This run uses the IHP SG13G2 PDK with a modified .lib file. The gates' delay, capacitance and power values were changed, so the results differ from those of the original IHP SG13G2. The other PDK files (.lef, .gds, wire RC) are unchanged.

File: src/rtl/general_arith_pkg.sv
// rtl/general_arith_pkg.sv - shared FSM state type and width helper for the arithmetic units
package general_arith_pkg;

   typedef enum logic [1:0] {
      IDLE = 2'd0,
      RUN  = 2'd1,
      DONE = 2'd2
   } arith_state_t;

   // Counter width able to hold the value `steps` itself (the final step count).
   function automatic int cnt_width(input int steps);
      return (steps < 1) ? 1 : $clog2(steps + 1);
   endfunction

endpackage

File: src/rtl/general_multiplier_step.sv
// rtl/general_multiplier_step.sv - one shift-and-add iteration of the multiplier work register
module general_multiplier_step #(
   parameter int WIDTH_A = 4,
   parameter int WIDTH_B = 4
) (
   input  logic [WIDTH_A+WIDTH_B:0] pr_i,
   input  logic [WIDTH_B-1:0]       b_i,
   output logic [WIDTH_A+WIDTH_B:0] pr_o
);

   logic [WIDTH_B:0] upper;
   logic [WIDTH_B:0] sum;

   always_comb begin
      upper = pr_i[WIDTH_A+WIDTH_B:WIDTH_A];
      // Upper field is one bit wider than b so the carry of the add survives the shift.
      sum   = pr_i[0] ? (upper + {1'b0, b_i}) : upper;
      pr_o  = {sum, pr_i[WIDTH_A-1:0]} >> 1;
   end

endmodule

File: src/rtl/general_multiplier.sv
// rtl/general_multiplier.sv - sequential unsigned shift-and-add multiplier with start/busy/done handshake
module general_multiplier
   import general_arith_pkg::*;
#(
   parameter int WIDTH_A = 4,
   parameter int WIDTH_B = 4
) (
   input  logic                       clk,
   input  logic                       rst,
   input  logic                       start,
   input  logic [WIDTH_A-1:0]         A,
   input  logic [WIDTH_B-1:0]         B,
   output logic [WIDTH_A+WIDTH_B-1:0] P,
   output logic                       busy,
   output logic                       done
);

   localparam int PW = WIDTH_A + WIDTH_B + 1;
   localparam int CW = cnt_width(WIDTH_A);
   localparam logic [CW-1:0] CNT_LAST = CW'(WIDTH_A - 1);

   arith_state_t  state_q, state_d;
   logic [CW-1:0] cnt_q, cnt_d;
   logic [PW-1:0] pr_q, pr_d, pr_step;
   logic [WIDTH_B-1:0] b_q, b_d;
   logic [PW-2:0] p_q, p_d;
   logic          done_q, done_d;

   general_multiplier_step #(
      .WIDTH_A (WIDTH_A),
      .WIDTH_B (WIDTH_B)
   ) u_step (
      .pr_i (pr_q),
      .b_i  (b_q),
      .pr_o (pr_step)
   );

   always_comb begin
      state_d = state_q;
      cnt_d   = cnt_q;
      pr_d    = pr_q;
      b_d     = b_q;
      p_d     = p_q;
      done_d  = 1'b0;
      unique case (state_q)
         IDLE: begin
            if (start) begin
               state_d = RUN;
               b_d     = B;
               pr_d    = {{(WIDTH_B + 1){1'b0}}, A};
               cnt_d   = '0;
            end
         end
         RUN: begin
            pr_d  = pr_step;
            cnt_d = cnt_q + 1'b1;
            if (cnt_q == CNT_LAST) begin
               state_d = DONE;
            end
         end
         DONE: begin
            // Product is published on the way out so P never moves during RUN.
            state_d = IDLE;
            p_d     = pr_q[PW-2:0];
            done_d  = 1'b1;
         end
         default: begin
            state_d = IDLE;
         end
      endcase
   end

   always_ff @(posedge clk) begin
      if (rst) begin
         state_q <= IDLE;
         cnt_q   <= '0;
         pr_q    <= '0;
         b_q     <= '0;
         p_q     <= '0;
         done_q  <= 1'b0;
      end else begin
         state_q <= state_d;
         cnt_q   <= cnt_d;
         pr_q    <= pr_d;
         b_q     <= b_d;
         p_q     <= p_d;
         done_q  <= done_d;
      end
   end

   assign P    = p_q;
   assign busy = (state_q == RUN);
   assign done = done_q;

endmodule
File: config.mk
export PLATFORM = ihp-sg13g2
export DESIGN_NAME = general_multiplier
export DESIGN_NICKNAME = d
export VERILOG_FILES = /design/src/rtl/general_arith_pkg.sv /design/src/rtl/general_multiplier_step.sv /design/src/rtl/general_multiplier.sv
export SDC_FILE = /design/constraint.sdc
export NUM_CORES = 1
export LEC_CHECK = 0
export BUFFER_PORTS_ARGS = -buffer_cell sg13g2_buf_2
export CAP_MARGIN = 10
export CELL_PAD_IN_SITES_DETAIL_PLACEMENT = 0
export CELL_PAD_IN_SITES_GLOBAL_PLACEMENT = 1
export CORE_UTILIZATION = 48
export CTS_CLUSTER_SIZE = 7
export DETAILED_ROUTE_END_ITERATION = 8
export HOLD_SLACK_MARGIN = 0.08
export LIB_FILES = /design/modified/sg13g2_stdcell_typ_1p20V_25C.lib
export PLACE_DENSITY_LB_ADDON = 0.1
export SLEW_MARGIN = 20
export SYNTH_ARGS = -nofsm -noshare
export SYNTH_HDL_FRONTEND = slang
export SYNTH_SLANG_ARGS = --single-unit
File: constraint.sdc
create_clock -name clk -period 0.8 [get_ports clk]
set_input_delay 0 -clock clk [delete_from_list [all_inputs] [get_ports clk]]
set_output_delay 0 -clock clk [all_outputs]
set_load 0.05 [all_outputs]
File: ihp-sg13g2_excerpts/config.mk
# Some lines of ihp-sg13g2/config.mk
# The design's config.mk overrides what is set with ?=.
export DONT_USE_CELLS += \
sg13g2_lgcp_1 \
sg13g2_sighold \
sg13g2_slgcp_1 \
sg13g2_dfrbp_2
export MIN_ROUTING_LAYER    ?= Metal2
export MAX_ROUTING_LAYER    ?= Metal5
File: ihp-sg13g2_excerpts/tech.lef
# Some lines of ihp-sg13g2/lef/sg13g2_tech.lef
LAYER Metal2
  TYPE ROUTING ;
  DIRECTION VERTICAL ;
  PITCH 0.48 ;
  WIDTH 0.20 ;
END Metal2
LAYER Metal3
  TYPE ROUTING ;
  DIRECTION HORIZONTAL ;
  PITCH 0.42 ;
  WIDTH 0.20 ;
END Metal3
LAYER Metal4
  TYPE ROUTING ;
  DIRECTION VERTICAL ;
  PITCH 0.48 ;
  WIDTH 0.20 ;
END Metal4
LAYER Metal5
  TYPE ROUTING ;
  DIRECTION HORIZONTAL ;
  PITCH 0.42 ;
  WIDTH 0.20 ;
END Metal5
# Some lines of ihp-sg13g2/lef/sg13g2_stdcell.lef
SITE CoreSite
  CLASS CORE ;
  SIZE 0.48 BY 3.78 ;
END CoreSite
File: ihp-sg13g2_excerpts/setRC.tcl
# Some lines of ihp-sg13g2/setRC.tcl
# kohm/um and pF/um, for estimates until the routed wires are extracted.
set_layer_rc -layer Metal2 -resistance 2.53519E-03 -capacitance 1.69121E-04
set_layer_rc -layer Metal3 -resistance 1.54329E-03 -capacitance 1.82832E-04
set_layer_rc -layer Metal4 -resistance 6.31424E-04 -capacitance 1.66454E-04
set_layer_rc -layer Metal5 -resistance 6.84051E-04 -capacitance 8.57431E-05
set_wire_rc -signal -resistance 2.07259E-03 -capacitance 1.73072E-04
set_wire_rc -clock -resistance 2.48603E-03 -capacitance 1.44812E-04
File: ihp-sg13g2_excerpts/modified/cells.lib
/* modified .lib (not the original values) */
/* Excerpt of the modified library that the flow read. It holds, for a selection of cell families,
   the type with the most total area after synthesis (run 1). Some cells of the worst setup path
   after layout (run 1) are included. Some of that path's arcs have their delay table, with only the
   index points near the path's slews and loads. The other tables are samples, cut to their first
   index points. Everything else is left out. */
/* /design/modified/sg13g2_stdcell_typ_1p20V_25C.lib (modified) */
library (sg13g2_stdcell_typ_1p20V_25C) {
  delay_model : table_lookup;
  capacitive_load_unit (1,pf);
  leakage_power_unit : "1pW";
  time_unit : "1ns";
  voltage_unit : "1V";
  input_threshold_pct_fall : 50;
  input_threshold_pct_rise : 50;
  nom_voltage : 1.2;
  output_threshold_pct_fall : 50;
  output_threshold_pct_rise : 50;
  slew_lower_threshold_pct_fall : 20;
  slew_lower_threshold_pct_rise : 20;
  slew_upper_threshold_pct_fall : 80;
  slew_upper_threshold_pct_rise : 80;
  power_lut_template (POWER_7x7ds1) {
    variable_1 : input_transition_time;
    variable_2 : total_output_net_capacitance;
  }
  lu_table_template (TIMING_DELAY_7x7ds1) {
    variable_1 : input_net_transition;
    variable_2 : total_output_net_capacitance;
  }
  power_lut_template (passive_POWER_7x1ds1) {
    variable_1 : input_transition_time;
  }
  cell (sg13g2_a21oi_1) {
    area : 9.072;
    cell_leakage_power : 97.3055;
    pin (Y) {
      direction : "output";
      function : "!((A1*A2)+B1)";
      timing () {
        related_pin : "A1";
        timing_sense : negative_unate;
        timing_type : combinational;
        cell_rise (TIMING_DELAY_7x7ds1) {
          index_1 ("0.0186, 0.0966");
          index_2 ("0.001, 0.0234, 0.039");
          values ( \
            "0.0426883, 0.16262, 0.24455", \
            "0.0661095, 0.192157, 0.274473" \
          );
        }
      }
      internal_power () {
        related_pin : "B1";
        rise_power (POWER_7x7ds1) {
          index_1 ("0.0186, 0.0966");
          index_2 ("0.001, 0.0234");
          values ( \
            "0.00141106, 0.0016926", \
            "0.00137366, 0.00153601" \
          );
        }
      }
    }
    pin (A1) {
      direction : "input";
      capacitance : 0.00319476;
      rise_capacitance : 0.00316508;
      fall_capacitance : 0.00322444;
    }
    pin (A2) {
      direction : "input";
      capacitance : 0.00323246;
      rise_capacitance : 0.00328157;
      fall_capacitance : 0.00318335;
    }
    pin (B1) {
      direction : "input";
      capacitance : 0.00305099;
      rise_capacitance : 0.00312573;
      fall_capacitance : 0.00297626;
    }
  }
  cell (sg13g2_and2_1) {
    area : 9.072;
    cell_leakage_power : 101.831;
    pin (X) {
      direction : "output";
      function : "(A*B)";
      timing () {
        related_pin : "A";
        timing_sense : positive_unate;
        timing_type : combinational;
        cell_rise (TIMING_DELAY_7x7ds1) {
          index_1 ("0.0186, 0.0966, 0.174");
          index_2 ("0.001, 0.0234, 0.039");
          values ( \
            "0.0503861, 0.102662, 0.135877", \
            "0.0748503, 0.127866, 0.161023", \
            "0.0909044, 0.144548, 0.177876" \
          );
        }
      }
    }
    pin (A) {
      direction : "input";
      capacitance : 0.00239001;
      rise_capacitance : 0.00239171;
      fall_capacitance : 0.0023883;
    }
    pin (B) {
      direction : "input";
      capacitance : 0.00238395;
      rise_capacitance : 0.00243413;
      fall_capacitance : 0.00233378;
    }
  }
  cell (sg13g2_buf_1) {
    area : 7.2576;
    pin (X) {
      direction : "output";
      function : "A";
      timing () {
        related_pin : "A";
        timing_sense : positive_unate;
        timing_type : combinational;
        cell_rise (TIMING_DELAY_7x7ds1) {
          index_1 ("0.174, 0.3294, 0.6408");
          index_2 ("0.001, 0.0234, 0.039");
          values ( \
            "0.086144, 0.141747, 0.177905", \
            "0.110314, 0.168244, 0.204334", \
            "0.142806, 0.206677, 0.242457" \
          );
        }
      }
    }
    pin (A) {
      direction : "input";
      capacitance : 0.00258026;
      rise_capacitance : 0.00261371;
      fall_capacitance : 0.00254682;
    }
  }
  cell (sg13g2_buf_2) {
    area : 9.072;
    pin (X) {
      direction : "output";
      function : "A";
      timing () {
        related_pin : "A";
        timing_sense : positive_unate;
        timing_type : combinational;
        cell_rise (TIMING_DELAY_7x7ds1) {
          index_1 ("0.0186, 0.0966");
          index_2 ("0.0468, 0.078");
          values ( \
            "0.104748, 0.141073", \
            "0.13672, 0.173005" \
          );
        }
      }
    }
    pin (A) {
      direction : "input";
      capacitance : 0.00298596;
      rise_capacitance : 0.00303582;
      fall_capacitance : 0.00293609;
    }
  }
  cell (sg13g2_buf_8) {
    area : 23.5872;
    cell_leakage_power : 318.637;
    pin (X) {
      direction : "output";
      function : "A";
    }
    pin (A) {
      direction : "input";
      capacitance : 0.00976499;
      rise_capacitance : 0.00992809;
      fall_capacitance : 0.0096019;
    }
  }
  cell (sg13g2_dfrbpq_1) {
    area : 48.9888;
    cell_leakage_power : 250.153;
    pin (Q) {
      direction : "output";
      function : "IQ";
      timing () {
        related_pin : "CLK";
        timing_sense : non_unate;
        timing_type : rising_edge;
        cell_fall (TIMING_DELAY_7x7ds1) {
          index_1 ("0.0186, 0.0966, 0.174");
          index_2 ("0.0234, 0.039, 0.0648, 0.108");
          values ( \
            "0.115015, 0.134052, 0.165472, 0.218049", \
            "0.135769, 0.154882, 0.186286, 0.238779", \
            "0.149659, 0.16875, 0.200144, 0.252636" \
          );
        }
      }
    }
    pin (CLK) {
      direction : "input";
      capacitance : 0.0026312;
      rise_capacitance : 0.00282088;
      fall_capacitance : 0.00240989;
      internal_power () {
        rise_power (passive_POWER_7x1ds1) {
          index_1 ("0.0186, 0.0966");
          values ( \
            "0.0082851, 0.00799537" \
          );
        }
      }
    }
    pin (D) {
      direction : "input";
      capacitance : 0.00134864;
      rise_capacitance : 0.00133905;
      fall_capacitance : 0.00135823;
    }
    pin (RESET_B) {
      direction : "input";
      capacitance : 0.00483233;
      rise_capacitance : 0.00484176;
      fall_capacitance : 0.00482446;
    }
    ff (IQ,IQN) {
      clear : "RESET_B'";
      clocked_on : "CLK";
      next_state : "D";
    }
  }
  cell (sg13g2_inv_1) {
    area : 5.4432;
    cell_leakage_power : 44.1022;
    pin (Y) {
      direction : "output";
      function : "!(A)";
      timing () {
        related_pin : "A";
        timing_sense : negative_unate;
        timing_type : combinational;
        cell_rise (TIMING_DELAY_7x7ds1) {
          index_1 ("0.0186, 0.0966, 0.174");
          index_2 ("0.001, 0.0234, 0.039");
          values ( \
            "0.0156292, 0.0645216, 0.0973841", \
            "0.0302734, 0.096808, 0.13098", \
            "0.0375891, 0.122383, 0.16054" \
          );
        }
      }
    }
    pin (A) {
      direction : "input";
      capacitance : 0.00326889;
      rise_capacitance : 0.00332789;
      fall_capacitance : 0.00320991;
    }
  }
  cell (sg13g2_mux2_1) {
    area : 18.144;
    cell_leakage_power : 110.853;
    pin (X) {
      direction : "output";
      function : "(!S*A0)+(S*A1)";
      timing () {
        related_pin : "A0";
        timing_sense : positive_unate;
        timing_type : combinational;
        cell_rise (TIMING_DELAY_7x7ds1) {
          index_1 ("0.0186, 0.0966");
          index_2 ("0.001, 0.0234");
          values ( \
            "0.0513233, 0.0972002", \
            "0.0743939, 0.120487" \
          );
        }
      }
    }
    pin (A0) {
      direction : "input";
      capacitance : 0.00222444;
      rise_capacitance : 0.00225841;
      fall_capacitance : 0.00219046;
    }
    pin (A1) {
      direction : "input";
      capacitance : 0.00230769;
      rise_capacitance : 0.00234152;
      fall_capacitance : 0.00227386;
    }
    pin (S) {
      direction : "input";
      capacitance : 0.00404025;
      rise_capacitance : 0.00407727;
      fall_capacitance : 0.00400322;
    }
  }
  cell (sg13g2_nand2_1) {
    area : 7.2576;
    cell_leakage_power : 32.4982;
    pin (Y) {
      direction : "output";
      function : "!(A*B)";
      timing () {
        related_pin : "A";
        timing_sense : negative_unate;
        timing_type : combinational;
        cell_rise (TIMING_DELAY_7x7ds1) {
          index_1 ("0.0186, 0.0966, 0.174");
          index_2 ("0.001, 0.0234");
          values ( \
            "0.0140852, 0.0538534", \
            "0.0270975, 0.0802981", \
            "0.0335912, 0.101251" \
          );
        }
      }
      internal_power () {
        related_pin : "B";
        rise_power (POWER_7x7ds1) {
          index_1 ("0.0186, 0.0966");
          index_2 ("0.001, 0.0234");
          values ( \
            "0.00164961, 0.00177438", \
            "0.0015206, 0.00165926" \
          );
        }
      }
    }
    pin (A) {
      direction : "input";
      capacitance : 0.00320338;
      rise_capacitance : 0.00324968;
      fall_capacitance : 0.00315708;
    }
    pin (B) {
      direction : "input";
      capacitance : 0.00330571;
      rise_capacitance : 0.00343659;
      fall_capacitance : 0.00317482;
    }
  }
  cell (sg13g2_nor2_1) {
    area : 7.2576;
    cell_leakage_power : 56.388;
    pin (Y) {
      direction : "output";
      function : "!(A+B)";
    }
    pin (A) {
      direction : "input";
      capacitance : 0.00258458;
      rise_capacitance : 0.00256035;
      fall_capacitance : 0.0026088;
    }
    pin (B) {
      direction : "input";
      capacitance : 0.0024812;
      rise_capacitance : 0.00254385;
      fall_capacitance : 0.00241854;
    }
  }
  cell (sg13g2_nor2b_1) {
    area : 9.072;
    pin (Y) {
      direction : "output";
      function : "!(A+!B_N)";
      timing () {
        related_pin : "A";
        timing_sense : negative_unate;
        timing_type : combinational;
        cell_rise (TIMING_DELAY_7x7ds1) {
          index_1 ("0.0186, 0.0966");
          index_2 ("0.0234, 0.039");
          values ( \
            "0.0941293, 0.144623", \
            "0.113882, 0.16444" \
          );
        }
      }
    }
    pin (A) {
      direction : "input";
      capacitance : 0.00248496;
      rise_capacitance : 0.00254777;
      fall_capacitance : 0.00242214;
    }
    pin (B_N) {
      direction : "input";
      capacitance : 0.00192604;
      rise_capacitance : 0.00195171;
      fall_capacitance : 0.00190038;
    }
  }
  cell (sg13g2_o21ai_1) {
    area : 9.072;
    cell_leakage_power : 72.1848;
    pin (Y) {
      direction : "output";
      function : "!((A1+A2)*B1)";
      timing () {
        related_pin : "A1";
        timing_sense : negative_unate;
        timing_type : combinational;
        cell_rise (TIMING_DELAY_7x7ds1) {
          index_1 ("0.0186, 0.0966, 0.174");
          index_2 ("0.001, 0.0234, 0.039");
          values ( \
            "0.0534732, 0.178902, 0.264787", \
            "0.0762786, 0.204826, 0.290938", \
            "0.0911072, 0.227012, 0.313439" \
          );
        }
      }
    }
    pin (A1) {
      direction : "input";
      capacitance : 0.00266352;
      rise_capacitance : 0.0027367;
      fall_capacitance : 0.00259035;
    }
    pin (A2) {
      direction : "input";
      capacitance : 0.00263907;
      rise_capacitance : 0.00278676;
      fall_capacitance : 0.00249139;
    }
    pin (B1) {
      direction : "input";
      capacitance : 0.00253561;
      rise_capacitance : 0.0026067;
      fall_capacitance : 0.00246452;
    }
  }
  cell (sg13g2_or2_1) {
    area : 9.072;
    cell_leakage_power : 64.3412;
    pin (X) {
      direction : "output";
      function : "(A+B)";
      timing () {
        related_pin : "A";
        timing_sense : positive_unate;
        timing_type : combinational;
        cell_rise (TIMING_DELAY_7x7ds1) {
          index_1 ("0.0186, 0.0966, 0.174");
          index_2 ("0.001, 0.0234, 0.039");
          values ( \
            "0.0326927, 0.0709578, 0.0961489", \
            "0.0542476, 0.0928162, 0.118038", \
            "0.0681483, 0.107221, 0.132419" \
          );
        }
      }
    }
    pin (A) {
      direction : "input";
      capacitance : 0.00241938;
      rise_capacitance : 0.00241011;
      fall_capacitance : 0.00242863;
    }
    pin (B) {
      direction : "input";
      capacitance : 0.00225118;
      rise_capacitance : 0.00230198;
      fall_capacitance : 0.00220036;
    }
  }
  cell (sg13g2_tiehi) {
    area : 7.2576;
    cell_leakage_power : 42.9689;
    pin (L_HI) {
      direction : "output";
      function : "1";
    }
  }
  cell (sg13g2_xnor2_1) {
    area : 14.5152;
    cell_leakage_power : 101.279;
    pin (Y) {
      direction : "output";
      function : "!(A^B)";
      timing () {
        related_pin : "A";
        timing_sense : non_unate;
        timing_type : combinational;
        cell_rise (TIMING_DELAY_7x7ds1) {
          index_1 ("0.0186, 0.0966, 0.174");
          index_2 ("0.001, 0.0234, 0.039");
          values ( \
            "0.028286, 0.0969358, 0.1437", \
            "0.0426077, 0.113663, 0.160617", \
            "0.0515045, 0.128111, 0.17547" \
          );
        }
      }
    }
    pin (A) {
      direction : "input";
      capacitance : 0.00624019;
      rise_capacitance : 0.00627703;
      fall_capacitance : 0.00620335;
    }
    pin (B) {
      direction : "input";
      capacitance : 0.00564802;
      rise_capacitance : 0.00567167;
      fall_capacitance : 0.00562438;
    }
  }
}
(results with the modified .lib)
Word level (Yosys, flattened, before mapping)
Index checks and enable logic that the tools add are counted.
- register bits: 27
- bits of input ports: 11
- add/sub/neg operators: 2
- eq/ne operators: 5
- muxes and demuxes: 9
- reductions and logical operators: 5
- operators by type and width (operator ; count):
    $pmux 9 s2 ; 1
    $mux 9 ; 1
    $pmux 3 s2 ; 1
    $reduce_and 2->1 ; 3
    $add 5x4->5 ; 1
    $mux 5 ; 1
    $mux 2 ; 2
    $pmux 2 s2 ; 1
    $add 3x1->3 const B ; 1
    $eq 3x2->1 const B ; 1
    $mux 3 ; 1
    $eq 2x1->1 const B ; 1
    $eq 2x2->1 const B ; 1
    $logic_not 2->1 ; 1
    $ne 2x1->1 const B ; 1
    $ne 2x2->1 const B ; 1
    $reduce_bool 2->1 ; 1
    $mux 1 ; 1

Logic depth before layout (Yosys ltp)
Gate-level depths: netlist (run 1).
- word-level depth: 3
- mapped depth: 6
- depth with buffers taken out: 4

Cells and area by module
From an unflattened synthesis (run 1), not the netlist that was laid out.
- cell total of the unflattened synthesis: 148
- area total of the unflattened synthesis: 2480.0 µm²
- modules (own cells, without submodules) (module ; instances ; cells an instance ; area each (µm²)):
    general_multiplier ; 1 ; 119 ; 2193.4
    general_multiplier_step ; 1 ; 29 ; 286.6

Worst setup path before layout (run 1)
No wires, ideal clock.
- kind: reg2reg
- start: register state_q[1]
- end: register pr_q[6]
- library setup time: 0.068 ns
- arrival time: 0.513 ns
- data required time: 0.732 ns
- setup slack: 0.219 ns
- stages on the path, launching flop included: 7
- cell sequence: dfrbpq_1 buf_8 nor2b_1 buf_2 o21ai_1 and2_1 nor4_2
- word-level cells in the longest chain between the ends: 3
- ends and longest elaborated chain (what ; line ; text):
    start: declaration ; general_multiplier.sv:22 ; arith_state_t state_q, state_d;
    start signal: assignment ; general_multiplier.sv:82 ; state_q <= state_d;
    $eq 2x1->1 (*) ; -- ;
    net busy ; general_multiplier.sv:14 ; output logic busy,
    $reduce_bool 2->1 (no line) ; -- ;
    $reduce_and 2->1 (no line) ; -- ;
    end signal: assignment ; general_multiplier.sv:84 ; pr_q <= pr_d;
    end: declaration ; general_multiplier.sv:24 ; logic [PW-1:0] pr_q, pr_d, pr_step;
The timed path passes the listed nets; every way through them passes the cells marked *.
A chain may end at the register's enable or synchronous reset.

Worst setup path in the final report (run 1)
- start: register state_q[1]
- end: output busy
- word-level cells in the longest chain between the ends: 1
- ends and longest elaborated chain (what ; line ; text):
    $eq 2x1->1 ; general_multiplier.sv:92 ; assign busy = (state_q == RUN);
    end: declaration ; general_multiplier.sv:14 ;
Every way passes these cells.

Cells and area after synthesis (run 1), for the excerpt's cell types
- instances and area (cell type ; count ; area of all instances (µm²)):
    dfrbpq_1 ; 26 ; 1273.7
    nand2_1 ; 22 ; 159.7
    a21oi_1 ; 14 ; 127.0
    mux2_1 ; 5 ; 90.7
    nor2_1 ; 12 ; 87.1
    o21ai_1 ; 8 ; 72.6
    and2_1 ; 6 ; 54.4
    nor2b_1 ; 6 ; 54.4
    xnor2_1 ; 3 ; 43.5
    inv_1 ; 6 ; 32.7
    or2_1 ; 3 ; 27.2
    buf_8 ; 1 ; 23.6
    buf_1 ; 3 ; 21.8
    buf_2 ; 2 ; 18.1
    tiehi ; 1 ; 7.3
    other types (15) ; 33 ; 382.6
    all cells ; 151 ; 2476.4

Cell delays on the worst setup path of the routed design (run 1)
With extracted wires. A load is pins plus wire; the timer also models wire resistance, so a delay can differ from the table's value at that load.
- kind: reg2out
- clock arrival at the launching flip-flop: 0.1626 ns
- arc by arc (cell type ; pins ; transitions ; input wire delay (ns) ; slew at the input (ns) ; fanout ; load (pF) ; arc delay (ns) ; output arrival (ns)):
    dfrbpq_1 ; CLK to Q ; rise to fall ; 0.0000 ; 0.0411 ; 8 ; 0.0391 ; 0.1398 ; 0.3025
    nor2b_1 ; A to Y ; fall to rise ; 0.0005 ; 0.0688 ; 8 ; 0.0374 ; 0.1520 ; 0.4549
    buf_1 ; A to X ; rise to rise ; 0.0002 ; 0.1780 ; 4 ; 0.0163 ; 0.1247 ; 0.5798
    buf_2 ; A to X ; rise to rise ; 0.0003 ; 0.0637 ; 1 ; 0.0520 ; 0.1289 ; 0.7090
- arrival time: 0.7096 ns
- data required time: 0.8000 ns
- setup slack: 0.0904 ns

(results with the modified .lib)
==> flow_summary.json, run 1 <==
{
  "status": "finished, final reports clean",
  "leakage_nw": 83.7,
  "p_int_w": 0.00158,
  "drv_fanout": 0,
  "cap_violations": 0,
  "drive_gt1_share_pct": 13.8,
  "highest_layer": "Metal4",
  "start_util_pct": 50.9,
  "hold_path_class": "input port to flop",
  "port_buffers": 20,
  "pwr-share-clk_pct": 21.9,
  "p_total_w": 0.00201,
  "finalCritPeriodShare_pct": 88.7,
  "power_frac_seq_pct": 68.8,
  "cpMaxStageDelayCell": "nor2b_1",
  "firstDrtPassIters": 4,
  "die_w_um": 107,
  "vias": 1120,
  "syn2layout_area_growth_pct": 24.5,
  "final.min_clock_period_ns": 0.710,
  "wl_metal2_um": 2320,
  "synthCells": 151,
  "cp_cell_sequence": "nor2b_1, buf_1, buf_2",
  "fin_nets": 228,
  "synth_comb_area_leader": "simple AND/OR/NAND/NOR gates",
  "root_buffer": "buf_4",
  "grt_max_degree": 9,
  "ant_nets": 0,
  "grt_antenna_before_repair": 0,
  "setup_viol": 0,
  "slowest_delay_ns": 0.15,
  "synth_warnings": 1,
  "cp_max_fo": 8,
  "arrival_ns": 0.71,
  "diodes": 0,
  "p_per_area_nw_per_um2": 650,
  "yosys.cell_types.count": 30,
  "yosys.area_share.simple_pct": 24.5,
  "boundaryPins": 21,
  "path_class": "flop to primary output",
  "synth_mux_area_share_pct": 3.66,
  "hpwl_um": 3140,
  "endpoint_kind": "primary output",
  "grt-ovfl-total": 0,
  "clk_latency_ns": 0.16,
  "yosysSeqAreaShare_pct": 51.4,
  "p_sw_w": 0.000423,
  "synth_compound_area_share_pct": 12.8,
  "wl_um": 4080,
  "synth_xor_area_share_pct": 2.34,
  "cts_repair_resize_count": 0,
  "drc": 0,
  "numCtsBuffers": 5,
  "clk_pin_slew_ns": 0.04,
  "setup_tns_ns": 0,
  "slew-limit-headroom_pct": 92.9,
  "grt_first_pass_wirelength_um": 6890,
  "hold_viol_final": 0,
  "most-common-layout-cells": "dfrbpq_1, tiehi, nand2_1, buf_2, a21oi_1",
  "clock_skew_ns": 0.00383,
  "grt_pass1_vias": 1188,
  "gp_congestion": 0.455,
  "route.metal3.wl_um": 1680,
  "synth.avg_cell_area_um2": 16.4,
  "drt_iter0_markers": 83,
  "cts_tree": "done",
  "pwr-share-comb_pct": 9.3,
  "fmax_mhz": 1410,
  "finalMaxSlewViolations": 0,
  "core-area_um2": 4870,
  "tap_cells": 0,
  "die_area_um2": 11400,
  "worstPathRequired_ns": 0.80,
  "grt_setup_unrepaired": "no",
  "tightest_slew_ns": 0.178,
  "p_sw_share_pct": 21.1,
  "ys_ff_latch": 26,
  "wire_per_inst_um": 18.8,
  "synth_area_um2": 2480,
  "grt_usage_pct": 5.49,
  "clock_path_buffers": 2,
  "die_h_um": 107,
  "h-tree-depth": 2,
  "metal4_length_um": 70,
  "cp-start-kind": "flop",
  "num_rows": 18,
  "peakVddDrop_uv": 7010,
  "clock-sinks": 26,
  "avgViaCountPerCell": 5.16
}
## what timing repair did
item | 4_1_cts | 5_1_grt
endpoints found under the hold margin | 12 | 0
setup buffers | 0 | 0
hold buffers | 9 | 0
## registers in the layout (all words and copies together) (netlist names)
name / cells
state_q: 2
done: 1
cnt_q: 3
P: 8
b_q: 4
pr_q: 8
## power groups by stage
stage / logic, W / registers (W) / clock network [W]
after floorplan: 0.000121 / 0.00139 / 0
after global placement: 0.000162 / 0.00140 / 0
after detailed placement: 0.000167 / 0.00140 / 0
after CTS: 0.000185 / 0.00138 / 0.000464
after global routing: 0.000215 / 0.00138 / 0.000500
final: 0.000187 / 0.00138 / 0.000438
## per-stage QoR
| stage | area (µm²) | worst slack [ns] | util, % | hold slack (ns) | cells |
|---|---|---|---|---|---|
| after global routing | 3080 | 0.0212 | 63.4 | 0.0918 | 217 |
| after CTS | 3080 | 0.0806 | 63.4 | 0.0845 | 217 |
| after floorplan | 2660 | 0.219 | - | 0.0717 | 176 |
| after global placement | 2850 | 0.173 | 58.6 | 0.113 | 201 |
| after detailed placement | 2850 | 0.163 | 58.6 | 0.116 | 201 |
| final | 3080 | 0.0904 | 63.4 | 0.0863 | 217 |
## cell usage after synthesis
| master | n | area, µm² |
|---|---|---|
| a21o_1 | 1 | 12.7 |
| a21oi_1 | 14 | 127 |
| a221oi_1 | 2 | 29.0 |
| a22oi_1 | 7 | 75.9 |
| and2_1 | 6 | 54.4 |
| and3_1 | 1 | 12.7 |
| and4_1 | 1 | 14.5 |
| buf_1 | 3 | 21.8 |
| buf_2 | 2 | 18.1 |
| buf_4 | 1 | 14.5 |
| buf_8 | 1 | 23.6 |
| dfrbpq_1 | 26 | 1270 |
| inv_1 | 6 | 32.7 |
| inv_4 | 1 | 10.9 |
| mux2_1 | 5 | 90.7 |
| nand2_1 | 22 | 160 |
| nand2b_1 | 4 | 36.3 |
| nand3_1 | 5 | 45.4 |
| nand4_1 | 5 | 54.4 |
| nor2_1 | 12 | 87.1 |
| nor2b_1 | 6 | 54.4 |
| nor3_1 | 1 | 9.07 |
| nor3_2 | 1 | 16.3 |
| nor4_2 | 1 | 21.8 |
| o21ai_1 | 8 | 72.6 |
| or2_1 | 3 | 27.2 |
| or3_2 | 1 | 14.5 |
| tiehi | 1 | 7.26 |
| xnor2_1 | 3 | 43.5 |
| xor2_1 | 1 | 14.5 |
## layout make-up
cell class                      instances  area [µm²]
Inverter                                7        43.5
Timing Repair Buffer                   41         417
Sequential cell                        26        1270
Fill cell                             264        1780
Multi-Input combinational cell        110        1070
Clock buffer                            7        87.1
Tie cell                               26         189
## worst max-delay path, delay by kind of cell, from the launching register on
| family | cells | cell delay, ns |
|---|---|---|
| buffers and inverters | 2 | 0.25 |
| flip-flops | 1 | 0.14 |
| AND/OR/NAND/NOR | 1 | 0.15 |
## kinds of logic after synthesis
group           after synthesis
xor+xnor                      4
other cells                   1
simple gates                 69
buf+inv                      14
mux                           5
flops                        26
compound gates               32
## path summary, 6_finish.rpt
kind | cells after the start | startpoint | to | slack, ns
worst min register to register | 1 | cnt_q[2] | state_q[1] | 0.16
worst max-delay path | 3 | state_q[1] | busy | 0.09
worst max register to register | 4 | pr_q[4] | pr_q[6] | 0.16
worst min-delay path | 4 | A[2] | pr_q[2] | 0.09
## layer usage
layer   global-route usage [%]  up-vias
Metal1                       -      646
Metal2                    14.7      464
Metal3                    8.08       10
Metal4                       0        0
Metal5                       0        -
(Power assumes the default switching activity.)
==> run 2, diff against run 1 <==
- ABC_AREA: not set -> 1
- CORE_UTILIZATION: 48 -> 47
- PLACE_DENSITY_LB_ADDON: 0.1 -> 0.3
(results with the modified .lib)
==> flow_summary.json, run 2 <==
{
  "drt_iter0_markers": 49,
  "hpwl_um": 2840,
  "final.min_clock_period_ns": 0.749,
  "place_ws_ns": 0.195,
  "fmax_mhz": 1340,
  "p_per_area_nw_per_um2": 665,
  "wl_um": 3710,
  "leakage_nw": 85.7,
  "syn2layout_area_growth_pct": 27.0,
  "cp_max_fo": 2,
  "pwr-share-clk_pct": 21.1,
  "dp.cells": 207,
  "use_metal2_pct": 13.3,
  "cp-start-kind": "input port",
  "status": "finished, final reports clean",
  "drc": 0,
  "h-tree-depth": 2,
  "clock-sinks": 26,
  "cts_tree": "done",
  "clk_pin_slew_ns": 0.04,
  "drive_gt1_share_pct": 15.5,
  "ys_ff_latch": 26,
  "p_int_w": 0.00160,
  "power_frac_seq_pct": 68.9,
  "drv_fanout": 0,
  "tap_cells": 0,
  "endpoint_kind": "flop",
  "root_buffer": "buf_4",
  "finalMaxSlewViolations": 0,
  "clock_path_buffers": 2,
  "grt_max_degree": 9,
  "avgViaCountPerCell": 4.69,
  "num_rows": 18,
  "ant_nets": 0,
  "diodes": 0,
  "finalCritPeriodShare_pct": 93.6,
  "wire_per_inst_um": 16.4,
  "pwr-share-comb_pct": 10.0,
  "start_util_pct": 49.7,
  "ys_top_cells_by_count": "nor2_1, dfrbpq_1, inv_1",
  "synth.avg_cell_area_um2": 15.0,
  "ys_top_cells_by_area": "dfrbpq_1, nor2_1, a21oi_1",
  "synth_top_area_cell": "dfrbpq_1",
  "gp_congestion": 0.457,
  "slew-limit-headroom_pct": 94.8,
  "clk_latency_ns": 0.16,
  "setup_tns_ns": 0,
  "hold_path_class": "flop to flop",
  "boundaryPins": 21,
  "peakVddDrop_uv": 3750,
  "ys.flop_type": "dfrbpq_1",
  "most-common-layout-cells": "nor2_1, dfrbpq_1, tiehi, inv_1, buf_2",
  "tightest_slew_ns": 0.131,
  "core-area_um2": 4800,
  "p_sw_share_pct": 20.8,
  "clock_skew_ns": 0.00392,
  "synth_top_area_share_pct": 53.3,
  "grt_usage_pct": 5.06,
  "grt-ovfl-total": 0,
  "synth_warnings": 1,
  "worst_slack_ns": 0.0511,
  "firstDrtPassIters": 4,
  "die_w_um": 106,
  "setup_viol": 0,
  "fin_cells": 226,
  "arrival_ns": 0.85,
  "gr-usage-metal3_pct": 7.68,
  "grt_first_pass_wirelength_um": 6110,
  "grt_setup_unrepaired": "no",
  "worstPathRequired_ns": 0.90,
  "yosysSeqAreaShare_pct": 53.3,
  "vias": 1059,
  "synth_area_um2": 2390,
  "utilization_pct": 63.2,
  "fin_nets": 237,
  "numCtsBuffers": 5,
  "grt_antenna_before_repair": 0,
  "synthCells": 159,
  "metal4_usage_pct": 0,
  "port_buffers": 20,
  "hold_viol_final": 0,
  "grt_pass1_vias": 1078,
  "p_total_w": 0.00202,
  "p_sw_w": 0.000420,
  "layout_commonest_cell": "nor2_1",
  "cap_violations": 0,
  "yosysMostFrequentCell": "nor2_1",
  "path_class": "input port to flop",
  "gr-max-usage-layer": "Metal2",
  "die_area_um2": 11300,
  "die_h_um": 106,
  "yosys.cell_types.count": 23
}
-- run 2: changes by cell type in the layout (fill, tap and decap cells not counted), moves of 4 or more --
cell,change
inv_1,+14
and2_1,-6
nand2_1,-14
nor3_1,+11
nor2_1,+24
mux2_1,-5
nand3_1,-4
a22oi_1,-4
nand4_1,-5
-- run 2: stage by stage --
step | hold slack (ns) | cell area (µm²)
2_1_floorplan | 0.0956 | 2570
3_3_place_gp | 0.120 | 2760
3_5_place_dp | 0.119 | 2760
4_1_cts | 0.162 | 3020
5_1_grt | 0.165 | 3030
6_report | 0.161 | 3030
-- run 2: worst max-delay path: stages --
cell and delay, ns:
dlygate4sd3_1 0.30, buf_2 0.06, o21ai_1 0.09, nor2_1 0.03
nor3_1 0.05, dlygate4sd3_1 0.32
-- run 2: timing repair --
item / in CTS / in global routing
setup buffers: 0 / 1
resized for setup: 0 / 1
hold buffers: 11 / 0
endpoints found under the setup margin: 0 / 1
endpoints found under the hold margin: 14 / 0
-- run 2: cells by family (layout without fill, tap and decap cells) --
logic type / after synthesis / after routing / synth area share, %
other: 1 / 26 / 0.304
buffers and inverters: 28 / 70 / 7.75
DFF: 26 / 26 / 53.3
AOI/OAI and AO/OA: 26 / 26 / 10.1
xor gates and xnor gates: 6 / 6 / 3.65
and+or+nand+nor: 72 / 72 / 24.8
-- run 2: cell type report --
type                       instances  area (µm²)
clock buffer                       7        87.1
fill                             256        1770
inverter                          24         142
multi-input combinational        104         922
sequential                        26        1270
tie                               26         189
timing repair buffer              39         419
-- run 2: worst paths after layout --
kind | from | to | slack, ns | cells after the start
hold reg to reg | P[1] | P[1] | 0.16 | 2
setup / recovery | start | cnt_q[0] | 0.05 | 6
hold / removal | P[1] | P[1] | 0.16 | 2
setup reg to reg | state_q[0] | cnt_q[0] | 0.07 | 5
-- run 2: power by group through the flow --
stage	logic [W]	clock network (W)	registers [W]
2_1_floorplan	0.000134	0	0.00140
3_3_place_gp	0.000170	0	0.00140
3_5_place_dp	0.000173	0	0.00141
4_1_cts	0.000196	0.000450	0.00139
5_1_grt	0.000230	0.000498	0.00139
6_report	0.000201	0.000426	0.00139
-- run 2: layer usage --
layer	vias to the layer above	routed length (µm)
Metal5	-	0
Metal4	0	56
Metal3	8	1500
Metal2	424	2150
Metal1	627	-
==> run 3, diff against run 2 <==
- CORE_UTILIZATION: 47 -> 48
- SYNTH_HIERARCHICAL: not set -> 1
(results with the modified .lib)
==> flow_summary.json, run 3 <==
{
  "status": "finished, final reports clean",
  "gp_congestion": 0.473,
  "hold_ws_ns": 0.0767,
  "wire_per_inst_um": 16.5,
  "grt_usage_pct": 5.42,
  "yosys.cell_types.count": 21,
  "boundaryPins": 21,
  "p_total_w": 0.00213,
  "cp-start-kind": "input port",
  "ys_ff_latch": 27,
  "ant_nets": 0,
  "grt_setup_unrepaired": "no",
  "clock_skew_ns": 0.00460,
  "root_buffer": "buf_4",
  "numCtsBuffers": 5,
  "metal4_usage_pct": 0,
  "die_h_um": 111,
  "drv_fanout": 0,
  "grt_pass1_vias": 1268,
  "setup_tns_ns": 0,
  "grt_antenna_before_repair": 0,
  "yosysSeqAreaShare_pct": 48.1,
  "fin_area_um2": 3490,
  "die_w_um": 111,
  "clk_latency_ns": 0.16,
  "hpwl_um": 3350,
  "final.min_clock_period_ns": 0.775,
  "hold_viol_final": 0,
  "firstDrtPassIters": 4,
  "yosysMostFrequentCell": "nor2_1",
  "die_area_um2": 12300,
  "synthCells": 195,
  "clock-sinks": 27,
  "cp_cell_sequence": "dlygate4sd3_1, buf_2, nor2_2, nor2_2, inv_2, nor3_1, nor2_1, dlygate4sd3_1",
  "grt_max_degree": 9,
  "finalCritPeriodShare_pct": 96.9,
  "fin_nets": 278,
  "peakVddDrop_uv": 6790,
  "wl_metal2_um": 2510,
  "use_metal2_pct": 14.4,
  "hold_path_class": "input port to flop",
  "tap_cells": 0,
  "core-area_um2": 5410,
  "p_per_area_nw_per_um2": 611,
  "place_ws_ns": 0.268,
  "ys.flop_type": "dfrbpq_1",
  "worstPathRequired_ns": 0.90,
  "finalMaxSlewViolations": 0,
  "synth_warnings": 4,
  "port_buffers": 20,
  "endpoint_kind": "flop",
  "most-common-layout-cells": "nor2_1, dfrbpq_1, tiehi, inv_1, nor3_1",
  "arrival_ns": 0.87,
  "leakage_nw": 92.9,
  "syn2layout_area_growth_pct": 26.8,
  "cap_violations": 0,
  "grt-ovfl-total": 0,
  "clock_path_buffers": 2,
  "wl_um": 4400,
  "largest_reg_flops": 9,
  "layout_commonest_cell": "nor2_1",
  "h-tree-depth": 2,
  "dpl_cell_area_um2": 3100,
  "gr-max-usage-layer": "Metal2",
  "cpMaxStageDelayCell": "dlygate4sd3_1",
  "route.metal3.wl_um": 1840,
  "synth_top_area_cell": "dfrbpq_1",
  "worst_slack_ns": 0.0250,
  "cts_tree": "done",
  "start_util_pct": 50.8,
  "slew-limit-headroom_pct": 95.6,
  "grt_first_pass_wirelength_um": 7600,
  "fmax_mhz": 1290,
  "ys_top_cells_by_count": "nor2_1, inv_1, dfrbpq_1",
  "cp_max_fo": 6,
  "path_class": "input port to flop",
  "synth_top_area_share_pct": 48.1,
  "metal4_length_um": 49,
  "slowest_delay_ns": 0.30,
  "num_rows": 19,
  "diodes": 0,
  "setup_viol": 0,
  "synth.avg_cell_area_um2": 14.1,
  "synth_area_um2": 2750,
  "tightest_slew_ns": 0.109,
  "gr-usage-metal3_pct": 8.07,
  "drive_gt1_share_pct": 20.3,
  "drc": 0,
  "drt_iter0_markers": 24,
  "avgViaCountPerCell": 4.70,
  "vias": 1250,
  "n_fill_cell": 293,
  "ys_top_cells_by_area": "dfrbpq_1, nor2_1, nor3_1",
  "clk_pin_slew_ns": 0.04,
  "top_register": "pr_q"
}
[run 3: changes by cell type after synthesis, moves of 2 or more]
cell / delta
o21ai_1: -7
a21oi_1: -14
buf_1: +4
nor3_1: +12
inv_1: +7
buf_4: -2
nand2_1: +15
a22oi_1: -3
nor2_2: +5
nor2b_1: +3
nor2b_2: +13
[run 3: worst max-delay path: cells and delay by family]
kind | cells | cell delay (ns)
and+or+nand+nor | 4 | 0.16
buffers and inverters | 4 | 0.72
[run 3: logic make-up after synthesis]
logic type,Yosys count,share of synthesized area [%]
flops,27,48.1
xor+xnor,6,3.17
buf+inv,37,8.58
simple gates,121,39.0
other cells,2,0.528
compound gates,2,0.660
[run 3: cell type report]
cell class / count / area, µm² / share of cell area (%)
tie: 28 / 203 / 5.83
multi-input combinational: 129 / 1180 / 33.8
timing repair buffer: 46 / 533 / 15.3
clock buffer: 6 / 79.8 / 2.29
sequential: 27 / 1320 / 37.9
inverter: 30 / 171 / 4.89
[run 3: per-stage QoR]
step | instances | utilization (%)
floorplan | 221 | -
global placement | 240 | 57.2
detailed placement | 240 | 57.2
CTS | 264 | 64.1
global route | 266 | 64.4
finish | 266 | 64.4
[run 3: path summary, 6_finish.rpt]
check / from / to / slack [ns] / cells after the start
min reg2reg: P[7] / P[7] / 0.16 / 2
min: rst / done / 0.08 / 3
max reg2reg: state_q[0] / pr_q[2] / 0.07 / 6
max: start / pr_q[2] / 0.03 / 8
[run 3: per-layer routing]
metal	up-vias	part of all wire (%)
Metal3	7	42
Metal1	720	-
Metal5	-	0
Metal2	523	57
Metal4	0	1.1
[run 3: what timing repair did]
action / in CTS / in global routing
resized for setup: 0 / 2
endpoints found under the setup margin: 0 / 4
endpoints found under the hold margin: 13 / 0
setup buffers: 0 / 2
hold buffers: 18 / 0
[run 3: report_power, final]
| part | internal [W] | switching, W |
|---|---|---|
| combinational | 0.000126 | 0.000127 |
| clock | 0.000147 | 0.000286 |
| sequential | 0.00141 | 0.0000319 |
| total | 0.00168 | 0.000445 |
